==> src/rtl/jtframe_68kbusarb.sv <==
// jtframe_68kbusarb
// Hands the 68000 bus to one of N external masters (DMA, sprite copier,
// blitter) using the CPU BRn/BGn/BGACKn handshake. After every release the
// CPU keeps the bus for at least MINCPU cpu_cen pulses, and a master that
// holds the bus too long is forced off.
//
// Ports
//   clk      system clock
//   rst      asynchronous, active-high reset
//   cpu_cen  CPU clock enable; the FSM only moves when this is high
//   BGn      bus grant from the CPU (active low)
//   ASn      CPU address strobe (active low)
//   BRn      bus request to the CPU (active low, registered)
//   BGACKn   bus grant acknowledge to the CPU (active low, registered)
//   req      per-master request level, held until the master is done
//   done     per-master release strobe, one clk wide
//   gnt      one-hot grant, at most one bit set
//   timeout  one clk pulse when a master is forcibly released
module jtframe_68kbusarb #(
  parameter int N       = 2,
  parameter int MINCPU  = 4,
  parameter int MAXHOLD = 255,
  parameter int HW      = 8
) (
  input  logic         clk,
  input  logic         rst,
  input  logic         cpu_cen,
  input  logic         BGn,
  input  logic         ASn,
  output logic         BRn,
  output logic         BGACKn,
  input  logic [N-1:0] req,
  input  logic [N-1:0] done,
  output logic [N-1:0] gnt,
  output logic         timeout
);

  localparam int IW = (N > 1) ? $clog2(N) : 1;

  localparam logic [1:0] IDLE = 2'd0;
  localparam logic [1:0] REQ  = 2'd1;
  localparam logic [1:0] OWN  = 2'd2;
  localparam logic [1:0] REL  = 2'd3;

  localparam logic [HW-1:0] HOLD_LIM  = (MAXHOLD == 0) ? '0 : HW'(MAXHOLD - 1);
  localparam logic [HW-1:0] GUARD_INI = HW'(MINCPU);

  logic [1:0]    state;
  logic [HW-1:0] guard;
  logic [HW-1:0] hold;
  logic [IW-1:0] last;
  logic [IW-1:0] cur;
  logic          done_seen;
  logic          done_now;
  logic [IW-1:0] win_idx;
  logic [N-1:0]  win_oh;
  logic          found;

  // Round-robin pick: scan starting one past the last owner, wrapping round.
  always_comb begin
    win_idx = last;
    found   = 1'b0;
    for (int i = 1; i <= N; i++) begin
      if (!found && req[(int'(last) + i) % N]) begin
        found   = 1'b1;
        win_idx = IW'((int'(last) + i) % N);
      end
    end
    win_oh = N'(1) << win_idx;
  end

  // done is only one clk wide, so a strobe that lands between enables is
  // remembered until the next cpu_cen.
  assign done_now = done_seen | (|(done & gnt));

  // Bus handshake FSM. gnt drops on the OWN->REL edge and BGACKn rises one
  // enable later, so the master is already off the bus when the CPU gets it
  // back. timeout is the only output that clears on a plain clk edge.
  always_ff @(posedge clk or posedge rst) begin
    if (rst) begin
      state     <= IDLE;
      BRn       <= 1'b1;
      BGACKn    <= 1'b1;
      gnt       <= '0;
      timeout   <= 1'b0;
      guard     <= '0;
      hold      <= '0;
      last      <= '0;
      cur       <= '0;
      done_seen <= 1'b0;
    end else begin
      timeout   <= 1'b0;
      done_seen <= (state == OWN && !cpu_cen) ? done_now : 1'b0;
      if (cpu_cen) begin
        case (state)
          IDLE: begin
            if (|req && guard == '0) begin
              state <= REQ;
              BRn   <= 1'b0;
            end else if (guard != '0) begin
              guard <= guard - 1'b1;
            end
          end
          REQ: begin
            if (req == '0) begin
              state <= IDLE;
              BRn   <= 1'b1;
            end else if (!BGn && ASn && BGACKn) begin
              state  <= OWN;
              BGACKn <= 1'b0;
              BRn    <= 1'b1;
              gnt    <= win_oh;
              cur    <= win_idx;
              hold   <= '0;
            end
          end
          OWN: begin
            if (hold != '1) hold <= hold + 1'b1;
            // A normal release wins over a timeout on the same enable.
            if (done_now || !req[cur]) begin
              state <= REL;
              gnt   <= '0;
            end else if (MAXHOLD != 0 && hold == HOLD_LIM) begin
              state   <= REL;
              gnt     <= '0;
              timeout <= 1'b1;
            end
          end
          default: begin
            BGACKn <= 1'b1;
            last   <= cur;
            guard  <= GUARD_INI;
            state  <= IDLE;
          end
        endcase
      end
    end
  end

endmodule
==> config.mk <==
export PLATFORM = ihp-sg13g2
export DESIGN_NAME = jtframe_68kbusarb
export DESIGN_NICKNAME = d
export VERILOG_FILES = /design/src/rtl/jtframe_68kbusarb.sv
export SDC_FILE = /design/constraint.sdc
export NUM_CORES = 1
export LEC_CHECK = 0
export ABC_CLOCK_PERIOD_IN_PS = 1200
export BUFFER_PORTS_ARGS = -buffer_cell sg13g2_buf_2
export CORE_ASPECT_RATIO = 1.25
export CORE_MARGIN = 17
export CORE_UTILIZATION = 53
export DETAILED_ROUTE_END_ITERATION = 16
export PLACE_DENSITY = 0.79
export SYNTH_ARGS = -nofsm -noshare
export SYNTH_HDL_FRONTEND = slang
export SYNTH_SLANG_ARGS = --single-unit
==> constraint.sdc <==
create_clock -name clk -period 1.2 [get_ports clk]
set_clock_uncertainty 0.1 [all_clocks]
set_input_delay 0 -clock clk [delete_from_list [all_inputs] [get_ports clk]]
set_output_delay 0 -clock clk [all_outputs]
set_load 0.01 [all_outputs]
==> ihp-sg13g2_excerpts/config.mk <==
# Some lines of ihp-sg13g2/config.mk
# The design's config.mk overrides what is set with ?=.
export DONT_USE_CELLS += \
sg13g2_lgcp_1 \
sg13g2_sighold \
sg13g2_slgcp_1 \
sg13g2_dfrbp_2
export IO_PLACER_V ?= Metal2
export IO_PLACER_H ?= Metal3
export CORE_MARGIN ?= 17.5
export PLACE_DENSITY ?= 0.65
export MIN_ROUTING_LAYER    ?= Metal2
export MAX_ROUTING_LAYER    ?= Metal5
==> ihp-sg13g2_excerpts/tech.lef <==
# Some lines of ihp-sg13g2/lef/sg13g2_tech.lef
LAYER Metal2
  TYPE ROUTING ;
  DIRECTION VERTICAL ;
  PITCH 0.48 ;
  WIDTH 0.20 ;
END Metal2
LAYER Metal3
  TYPE ROUTING ;
  DIRECTION HORIZONTAL ;
  PITCH 0.42 ;
  WIDTH 0.20 ;
END Metal3
LAYER Metal4
  TYPE ROUTING ;
  DIRECTION VERTICAL ;
  PITCH 0.48 ;
  WIDTH 0.20 ;
END Metal4
LAYER Metal5
  TYPE ROUTING ;
  DIRECTION HORIZONTAL ;
  PITCH 0.42 ;
  WIDTH 0.20 ;
END Metal5
# Some lines of ihp-sg13g2/lef/sg13g2_stdcell.lef
SITE CoreSite
  CLASS CORE ;
  SIZE 0.48 BY 3.78 ;
END CoreSite
==> ihp-sg13g2_excerpts/setRC.tcl <==
# Some lines of ihp-sg13g2/setRC.tcl
# kohm/um and pF/um, for estimates until the routed wires are extracted.
set_layer_rc -layer Metal2 -resistance 2.53519E-03 -capacitance 1.69121E-04
set_layer_rc -layer Metal3 -resistance 1.54329E-03 -capacitance 1.82832E-04
set_layer_rc -layer Metal4 -resistance 6.31424E-04 -capacitance 1.66454E-04
set_layer_rc -layer Metal5 -resistance 6.84051E-04 -capacitance 8.57431E-05
set_wire_rc -signal -resistance 2.07259E-03 -capacitance 1.73072E-04
set_wire_rc -clock -resistance 2.48603E-03 -capacitance 1.44812E-04
==> ihp-sg13g2_excerpts/cells.lib <==
/* An excerpt, not the whole library; the values are those that the flow read. It holds, for a
   selection of cell families, the type with the most total area after synthesis. It also covers
   part of the worst setup path after layout. Delay tables are given for some arcs of that path, cut
   to the rows and columns near its slews and loads. Of an arc's conditions, only those that set its
   delay on the path are kept. Other cells, attributes and tables are omitted. */
/* ihp-sg13g2/lib/sg13g2_stdcell_typ_1p20V_25C.lib */
library (sg13g2_stdcell_typ_1p20V_25C) {
  delay_model : table_lookup;
  capacitive_load_unit (1,pf);
  leakage_power_unit : "1pW";
  time_unit : "1ns";
  voltage_unit : "1V";
  nom_temperature : 25;
  nom_voltage : 1.2;
  operating_conditions (sg13g2_stdcell_typ_1p20V_25C) {
    process : 1;
    temperature : 25;
    voltage : 1.2;
  }
  lu_table_template (TIMING_DELAY_7x7ds1) {
    variable_1 : input_net_transition;
    variable_2 : total_output_net_capacitance;
  }
  cell (sg13g2_a21oi_1) {
    area : 9.072;
    cell_leakage_power : 114.477;
    pin (Y) {
      direction : "output";
      function : "!((A1*A2)+B1)";
      max_capacitance : 0.3;
    }
    pin (A1) {
      direction : "input";
      capacitance : 0.00301392;
      rise_capacitance : 0.00298592;
      fall_capacitance : 0.00304192;
    }
    pin (A2) {
      direction : "input";
      capacitance : 0.00304949;
      rise_capacitance : 0.00309582;
      fall_capacitance : 0.00300316;
    }
    pin (B1) {
      direction : "input";
      capacitance : 0.00287829;
      rise_capacitance : 0.0029488;
      fall_capacitance : 0.00280779;
    }
  }
  cell (sg13g2_a21oi_2) {
    area : 14.5152;
    pin (Y) {
      direction : "output";
      function : "!((A1*A2)+B1)";
      max_capacitance : 0.6;
      timing () {
        related_pin : "A2";
        timing_sense : negative_unate;
        timing_type : combinational;
        cell_fall (TIMING_DELAY_7x7ds1) {
          index_1 ("0.0966, 0.174");
          index_2 ("0.001, 0.0468, 0.078");
          values ( \
            "0.0687005, 0.175312, 0.239961", \
            "0.0866366, 0.20758, 0.274904" \
          );
        }
      }
    }
    pin (A1) {
      direction : "input";
      capacitance : 0.00581304;
      rise_capacitance : 0.00575811;
      fall_capacitance : 0.00586796;
    }
    pin (A2) {
      direction : "input";
      capacitance : 0.00608028;
      rise_capacitance : 0.00617136;
      fall_capacitance : 0.0059892;
    }
    pin (B1) {
      direction : "input";
      capacitance : 0.00564011;
      rise_capacitance : 0.00578165;
      fall_capacitance : 0.00549856;
    }
  }
  cell (sg13g2_dfrbpq_1) {
    area : 48.9888;
    cell_leakage_power : 510.516;
    pin (Q) {
      direction : "output";
      function : "IQ";
      max_capacitance : 0.3;
    }
    pin (CLK) {
      direction : "input";
      capacitance : 0.00276968;
      rise_capacitance : 0.00296935;
      fall_capacitance : 0.00253673;
    }
    pin (D) {
      direction : "input";
      capacitance : 0.00141962;
      rise_capacitance : 0.00140953;
      fall_capacitance : 0.00142972;
    }
    pin (RESET_B) {
      direction : "input";
      capacitance : 0.00508666;
      rise_capacitance : 0.00509659;
      fall_capacitance : 0.00507838;
    }
    ff (IQ,IQN) {
      clear : "RESET_B'";
      clocked_on : "CLK";
      next_state : "D";
    }
  }
  cell (sg13g2_dfrbpq_2) {
    area : 50.8032;
    pin (Q) {
      direction : "output";
      function : "IQ";
      max_capacitance : 0.6;
      timing () {
        related_pin : "CLK";
        timing_sense : non_unate;
        timing_type : rising_edge;
        cell_fall (TIMING_DELAY_7x7ds1) {
          index_1 ("0.0186, 0.0966, 0.174");
          index_2 ("0.001, 0.0468");
          values ( \
            "0.166796, 0.229169", \
            "0.204373, 0.266674", \
            "0.229688, 0.291984" \
          );
        }
      }
    }
    pin (CLK) {
      direction : "input";
      capacitance : 0.00277906;
      rise_capacitance : 0.00297907;
      fall_capacitance : 0.00254571;
    }
    pin (D) {
      direction : "input";
      capacitance : 0.00142328;
      rise_capacitance : 0.00141333;
      fall_capacitance : 0.00143324;
    }
    pin (RESET_B) {
      direction : "input";
      capacitance : 0.00513072;
      rise_capacitance : 0.00514108;
      fall_capacitance : 0.00512209;
    }
    ff (IQ,IQN) {
      clear : "RESET_B'";
      clocked_on : "CLK";
      next_state : "D";
    }
  }
  cell (sg13g2_inv_1) {
    area : 5.4432;
    cell_leakage_power : 63.0032;
    pin (Y) {
      direction : "output";
      function : "!(A)";
      max_capacitance : 0.3;
    }
    pin (A) {
      direction : "input";
      capacitance : 0.00286745;
      rise_capacitance : 0.0029192;
      fall_capacitance : 0.00281571;
    }
  }
  cell (sg13g2_mux2_1) {
    area : 18.144;
    pin (X) {
      direction : "output";
      function : "(!S*A0)+(S*A1)";
      max_capacitance : 0.3;
      timing () {
        related_pin : "S";
        timing_sense : negative_unate;
        timing_type : combinational;
        when : "(A0 * !A1)";
        cell_fall (TIMING_DELAY_7x7ds1) {
          index_1 ("0.0186, 0.0966");
          index_2 ("0.001, 0.0234, 0.039");
          values ( \
            "0.138607, 0.204684, 0.240811", \
            "0.171992, 0.237997, 0.274246" \
          );
        }
      }
    }
    pin (A0) {
      direction : "input";
      capacitance : 0.00278055;
      rise_capacitance : 0.00282301;
      fall_capacitance : 0.00273808;
    }
    pin (A1) {
      direction : "input";
      capacitance : 0.00288461;
      rise_capacitance : 0.0029269;
      fall_capacitance : 0.00284232;
    }
    pin (S) {
      direction : "input";
      capacitance : 0.00505031;
      rise_capacitance : 0.00509659;
      fall_capacitance : 0.00500403;
    }
  }
  cell (sg13g2_nand2_1) {
    area : 7.2576;
    cell_leakage_power : 81.2456;
    pin (Y) {
      direction : "output";
      function : "!(A*B)";
      max_capacitance : 0.3;
    }
    pin (A) {
      direction : "input";
      capacitance : 0.00288593;
      rise_capacitance : 0.00292764;
      fall_capacitance : 0.00284422;
    }
    pin (B) {
      direction : "input";
      capacitance : 0.00297812;
      rise_capacitance : 0.00309603;
      fall_capacitance : 0.0028602;
    }
  }
  cell (sg13g2_nor2_1) {
    area : 7.2576;
    pin (Y) {
      direction : "output";
      function : "!(A+B)";
      max_capacitance : 0.3;
      timing () {
        related_pin : "B";
        timing_sense : negative_unate;
        timing_type : combinational;
        cell_rise (TIMING_DELAY_7x7ds1) {
          index_1 ("0.0186, 0.0966, 0.174");
          index_2 ("0.001, 0.0234, 0.039");
          values ( \
            "0.0354437, 0.167884, 0.257977", \
            "0.0583183, 0.203188, 0.293381", \
            "0.0706742, 0.236449, 0.327929" \
          );
        }
      }
    }
    pin (A) {
      direction : "input";
      capacitance : 0.00304068;
      rise_capacitance : 0.00301218;
      fall_capacitance : 0.00306918;
    }
    pin (B) {
      direction : "input";
      capacitance : 0.00291906;
      rise_capacitance : 0.00299277;
      fall_capacitance : 0.00284534;
    }
  }
  cell (sg13g2_nor4_2) {
    area : 21.7728;
    pin (Y) {
      direction : "output";
      function : "!(A+B+C+D)";
      max_capacitance : 0.6;
      timing () {
        related_pin : "A";
        timing_sense : negative_unate;
        timing_type : combinational;
        cell_rise (TIMING_DELAY_7x7ds1) {
          index_1 ("0.0186, 0.0966");
          index_2 ("0.001, 0.0468");
          values ( \
            "0.111204, 0.386114", \
            "0.13666, 0.41212" \
          );
        }
      }
    }
    pin (A) {
      direction : "input";
      capacitance : 0.00575888;
      rise_capacitance : 0.00569235;
      fall_capacitance : 0.0058254;
    }
    pin (B) {
      direction : "input";
      capacitance : 0.00571716;
      rise_capacitance : 0.00569981;
      fall_capacitance : 0.0057345;
    }
    pin (C) {
      direction : "input";
      capacitance : 0.00567206;
      rise_capacitance : 0.00570015;
      fall_capacitance : 0.00564397;
    }
    pin (D) {
      direction : "input";
      capacitance : 0.00553397;
      rise_capacitance : 0.00571868;
      fall_capacitance : 0.00534926;
    }
  }
  cell (sg13g2_o21ai_1) {
    area : 9.072;
    cell_leakage_power : 126.64;
    pin (Y) {
      direction : "output";
      function : "!((A1+A2)*B1)";
      max_capacitance : 0.3;
    }
    pin (A1) {
      direction : "input";
      capacitance : 0.00337155;
      rise_capacitance : 0.00346418;
      fall_capacitance : 0.00327892;
    }
    pin (A2) {
      direction : "input";
      capacitance : 0.0033406;
      rise_capacitance : 0.00352754;
      fall_capacitance : 0.00315366;
    }
    pin (B1) {
      direction : "input";
      capacitance : 0.00320963;
      rise_capacitance : 0.00329962;
      fall_capacitance : 0.00311964;
    }
  }
  cell (sg13g2_or3_1) {
    area : 12.7008;
    pin (X) {
      direction : "output";
      function : "(A+B+C)";
      max_capacitance : 0.3;
      timing () {
        related_pin : "B";
        timing_sense : positive_unate;
        timing_type : combinational;
        cell_fall (TIMING_DELAY_7x7ds1) {
          index_1 ("0.0186, 0.0966");
          index_2 ("0.001, 0.0234, 0.039");
          values ( \
            "0.128107, 0.203094, 0.240933", \
            "0.156272, 0.231527, 0.269774" \
          );
        }
      }
    }
    pin (A) {
      direction : "input";
      capacitance : 0.00259423;
      rise_capacitance : 0.00260481;
      fall_capacitance : 0.00258366;
    }
    pin (B) {
      direction : "input";
      capacitance : 0.00252763;
      rise_capacitance : 0.00256438;
      fall_capacitance : 0.00249088;
    }
    pin (C) {
      direction : "input";
      capacitance : 0.00240308;
      rise_capacitance : 0.00249939;
      fall_capacitance : 0.00230678;
    }
  }
}
* Use of the excerpt's cells after synthesis *
instances and area
  cell                           count  area of all instances (um2)
  dfrbpq_1                       26     1273.7
  o21ai_1                        17     154.2
  nand2_1                        18     130.6
  a21oi_1                        10     90.7
  inv_1                          16     87.1
  nor2_1                         12     87.1
  mux2_1                         3      54.4
  nor4_2                         2      43.5
  or3_1                          2      25.4
  a21oi_2                        1      14.5
  types not in the excerpt (18)  59     624.0
  all cells                      166    2585.3

* Cell delays on the worst setup path of the routed design *
Loads are pin plus wire capacitance. Wire resistance can move a delay away from a plain table lookup.

start of the path
  path type = reg-to-reg
  clock arrival at the launching flip-flop = 0.1885 ns

arc by arc
  cell      pins      edge in and out  input wire delay (ns)  input slew (ns)  output load (pF)  cell delay (ns)
  dfrbpq_2  CLK to Q  rise to fall     0.0000                 0.0472           0.0190            0.2049
  nor4_2    A to Y    fall to rise     0.0003                 0.0418           0.0071            0.1556
  a21oi_2   A2 to Y   rise to fall     0.0000                 0.1232           0.0140            0.1064
  or3_1     B to X    fall to fall     0.0002                 0.0721           0.0255            0.2275
  nor2_1    B to Y    fall to rise     0.0000                 0.0986           0.0085            0.1073
  mux2_1    S to X    rise to fall     0.0001                 0.0965           0.0038            0.1802

at the end point
  arrival = 1.1710 ns
  required time = 1.1765 ns
  path slack = 0.0054 ns

==> results.txt <==
Clock Root Buffer - buf_4
total grt overflow - 0
Hold Vio Cnt, Final - 0
compound-cell area share of the yosys netlist - 0.167
I/O pin cnt - 14
Total Die Area - 10800 sq um
Leak - 0.118 uW
unrepaired setup endpoints after global routing - yes
post-route ant nets - 0
vias per inst - 6.34
crit path DAT - 1.17 ns
Tapcell Cnt - 0
Crit Path Class - reg -> reg
Tcrit/Tclk final - 0.995
Seq/Total Area, Yosys - 0.493
worst skew pair latency - 0.19 ns
Vias - 1345
setup violators final - 0
largest family of logic cells by synthesized area - simple AND/OR/NAND/NOR gates
DRC - 0
Final nets - 221
Hold Slack - 0.0251 ns
largest net degree at the start of global routing - 9
area grow syn2layout - 18.2%
routability cong. - 0.436
Iter 0 DRT Violations - 86
XOR/XNOR share of the synthesized area - 0
cell taking the most area after synthesis - dfrbpq_1
mux cell area share after synthesis - 0.0211
Sink Count - 26
f_max - 837 MHz
wire length on Metal2 - 2730 microns
DP Wirelength - 3520 microns
synth cell count leaders - dfrbpq_1, nand2_1, o21ai_1
area of the core - 4680 sq um
WL/cell - 22.1 microns
row count - 20
fill cell count - 237
yosys warns - 1
Synth Cell Area - 2590 sq um
Syn Nets - 175
H-tree level count - 2
power per cell area - 1050 nW/um^2
fin crit period - 1.19 ns
share of layout cells above drive strength 1 - 0.212
simple-gate portion of the synthesized area - 0.268
VDD IR max - 12.0 mV
n_diodes - 0
critical path capture point type - register
MaxCap Viol Count - 0
routed wl Metal3 - 1730 microns
Avg Cell Area, Syn - 15.6 sq um
post-synthesis register bit count - 26
Max Root-Sink Buffers - 2
Yosys cell types - 28
top post-synthesis cells by area - dfrbpq_1, o21ai_1, nand2_1
number of buffers created by CTS - 5
initial antenna violation count - 0
top-count cell post-synth - dfrbpq_1
Max FO, Critical Path - 5
Synth top area share - 0.493
Die Height - 112 microns
HP Class - in -> async
Slew Limit Fails - 0
I/O Buffers - 13
Post-synth top flop - dfrbpq_1
Syn Inst Count - 166
Metal4 wire length - 224 microns
die width - 96.5 microns
CTS clock-pin slew for the worst setup and hold paths - 0.05 ns
pins over their fanout limit - 0
Starting Density - 0.552
vias in the first global route - 1282
Routed WL - 4690 microns
Slew headroom - 0.912
Final Util - 0.653
First-pass DRT Iterations - 4
outcome - complete, no violations
Slew @ Worst Pin - 0.221 ns
Global Route Usage Sum - 0.0635
Worst EP required - 1.18 ns
CTS tree - done
startpoint class of the critical path - register
first-pass GRT wire length - 7590 microns
==> kinds of logic (layout without fill, tap and decap cells) <==
kind of cell / count (synthesis) / after routing
flops: 26 / 26
buf+inv: 20 / 66
compound gates: 42 / 42
simple gates: 75 / 75
mux: 3 / 3
==> area by class of cell <==
cell class / instances / area [sq um] / area share
clock buffers: 5 / 72.6 / 0.0237
clock inverters: 2 / 10.9 / 0.00356
inverters: 16 / 87.1 / 0.0285
multi-input cells: 120 / 1230 / 0.404
flip-flops and latches: 26 / 1290 / 0.423
repair buffers: 43 / 361 / 0.118
==> per-layer routing <==
| layer | share of wire | track usage | up-vias |
|---|---|---|---|
| Metal5 | 0 | 0 | - |
| Metal4 | 0.048 | 0 | 0 |
| Metal3 | 0.37 | 0.0808 | 45 |
| Metal2 | 0.58 | 0.189 | 609 |
| Metal1 | - | - | 691 |
==> placed cells by master (no fill, tap or decap), types with 3 or more instances in the layout <==
cell	n
buf_1	24
nand4_1	3
a22oi_1	5
a21o_1	7
buf_2	17
mux2_1	3
nor2b_1	3
a21oi_1	10
nor2_1	11
nor4_2	5
dfrbpq_1	16
dfrbpq_2	10
nand3_1	5
and2_1	7
inv_1	18
nand2_1	17
o21ai_1	17
buf_4	5
nand2b_1	6
==> worst paths after layout <==
kind	start	to	slack, ns	depth (start not counted)
setup / recovery	guard[0]$_DFFE_PP0P_	BRn$_DFFE_PP1P_	0.005	5
setup reg to reg	guard[0]$_DFFE_PP0P_	BRn$_DFFE_PP1P_	0.005	5
max in group asynchronous	rst	timeout$_DFF_PP0_	0.68	3
min in group clk	done[0]	timeout$_DFF_PP0_	0.03	4
hold reg to reg	guard[7]$_DFFE_PP0P_	guard[7]$_DFFE_PP0P_	0.19	2
hold / removal	rst	hold[2]$_DFFE_PP0P_	0.03	2
==> through the flow <==
step | std cells | setup TNS, ns | worst slack, ns | total power (uW) | area, sq um
detailed placement | 197 | 0 | 0.0121 | 2770 | 2820
global placement | 197 | 0 | 0.0502 | 2720 | 2820
global route | 212 | -0.196 | -0.0394 | 3410 | 3060
floorplan | 166 | 0 | 0.0390 | 2470 | 2590
CTS | 205 | 0 | 0.00466 | 3120 | 2930
finish | 212 | 0 | 0.00542 | 3210 | 3060
==> repair_timing <==
| action | in CTS | in global routing |
|---|---|---|
| pin swaps | 1 | 13 |
| resized for setup | 2 | 21 |
| endpoints found under the setup margin | 2 | 21 |
| endpoints found under the hold margin | 3 | 1 |
| hold buffers | 1 | 1 |
| cloned | 0 | 0 |
| setup buffers | 0 | 6 |
==> power by group <==
part | switching, uW | internal, uW
Sequential | 184 | 1670
Clock | 177 | 159
Combinational | 559 | 469
==> worst max-delay path, cell delays in order (launching register included) <==
cell,delay (ns)
dfrbpq_2,0.20
nor4_2,0.16
a21oi_2,0.11
or3_1,0.23
nor2_1,0.11
mux2_1,0.18
==> registers in the layout, indices dropped and copies added (netlist names) <==
register and flops:
BGACKn 1, done_seen 1, gnt 2, state 2
cur 1, BRn 1, timeout 1, guard 8
hold 8, last 1
(Power assumes the default switching activity.)
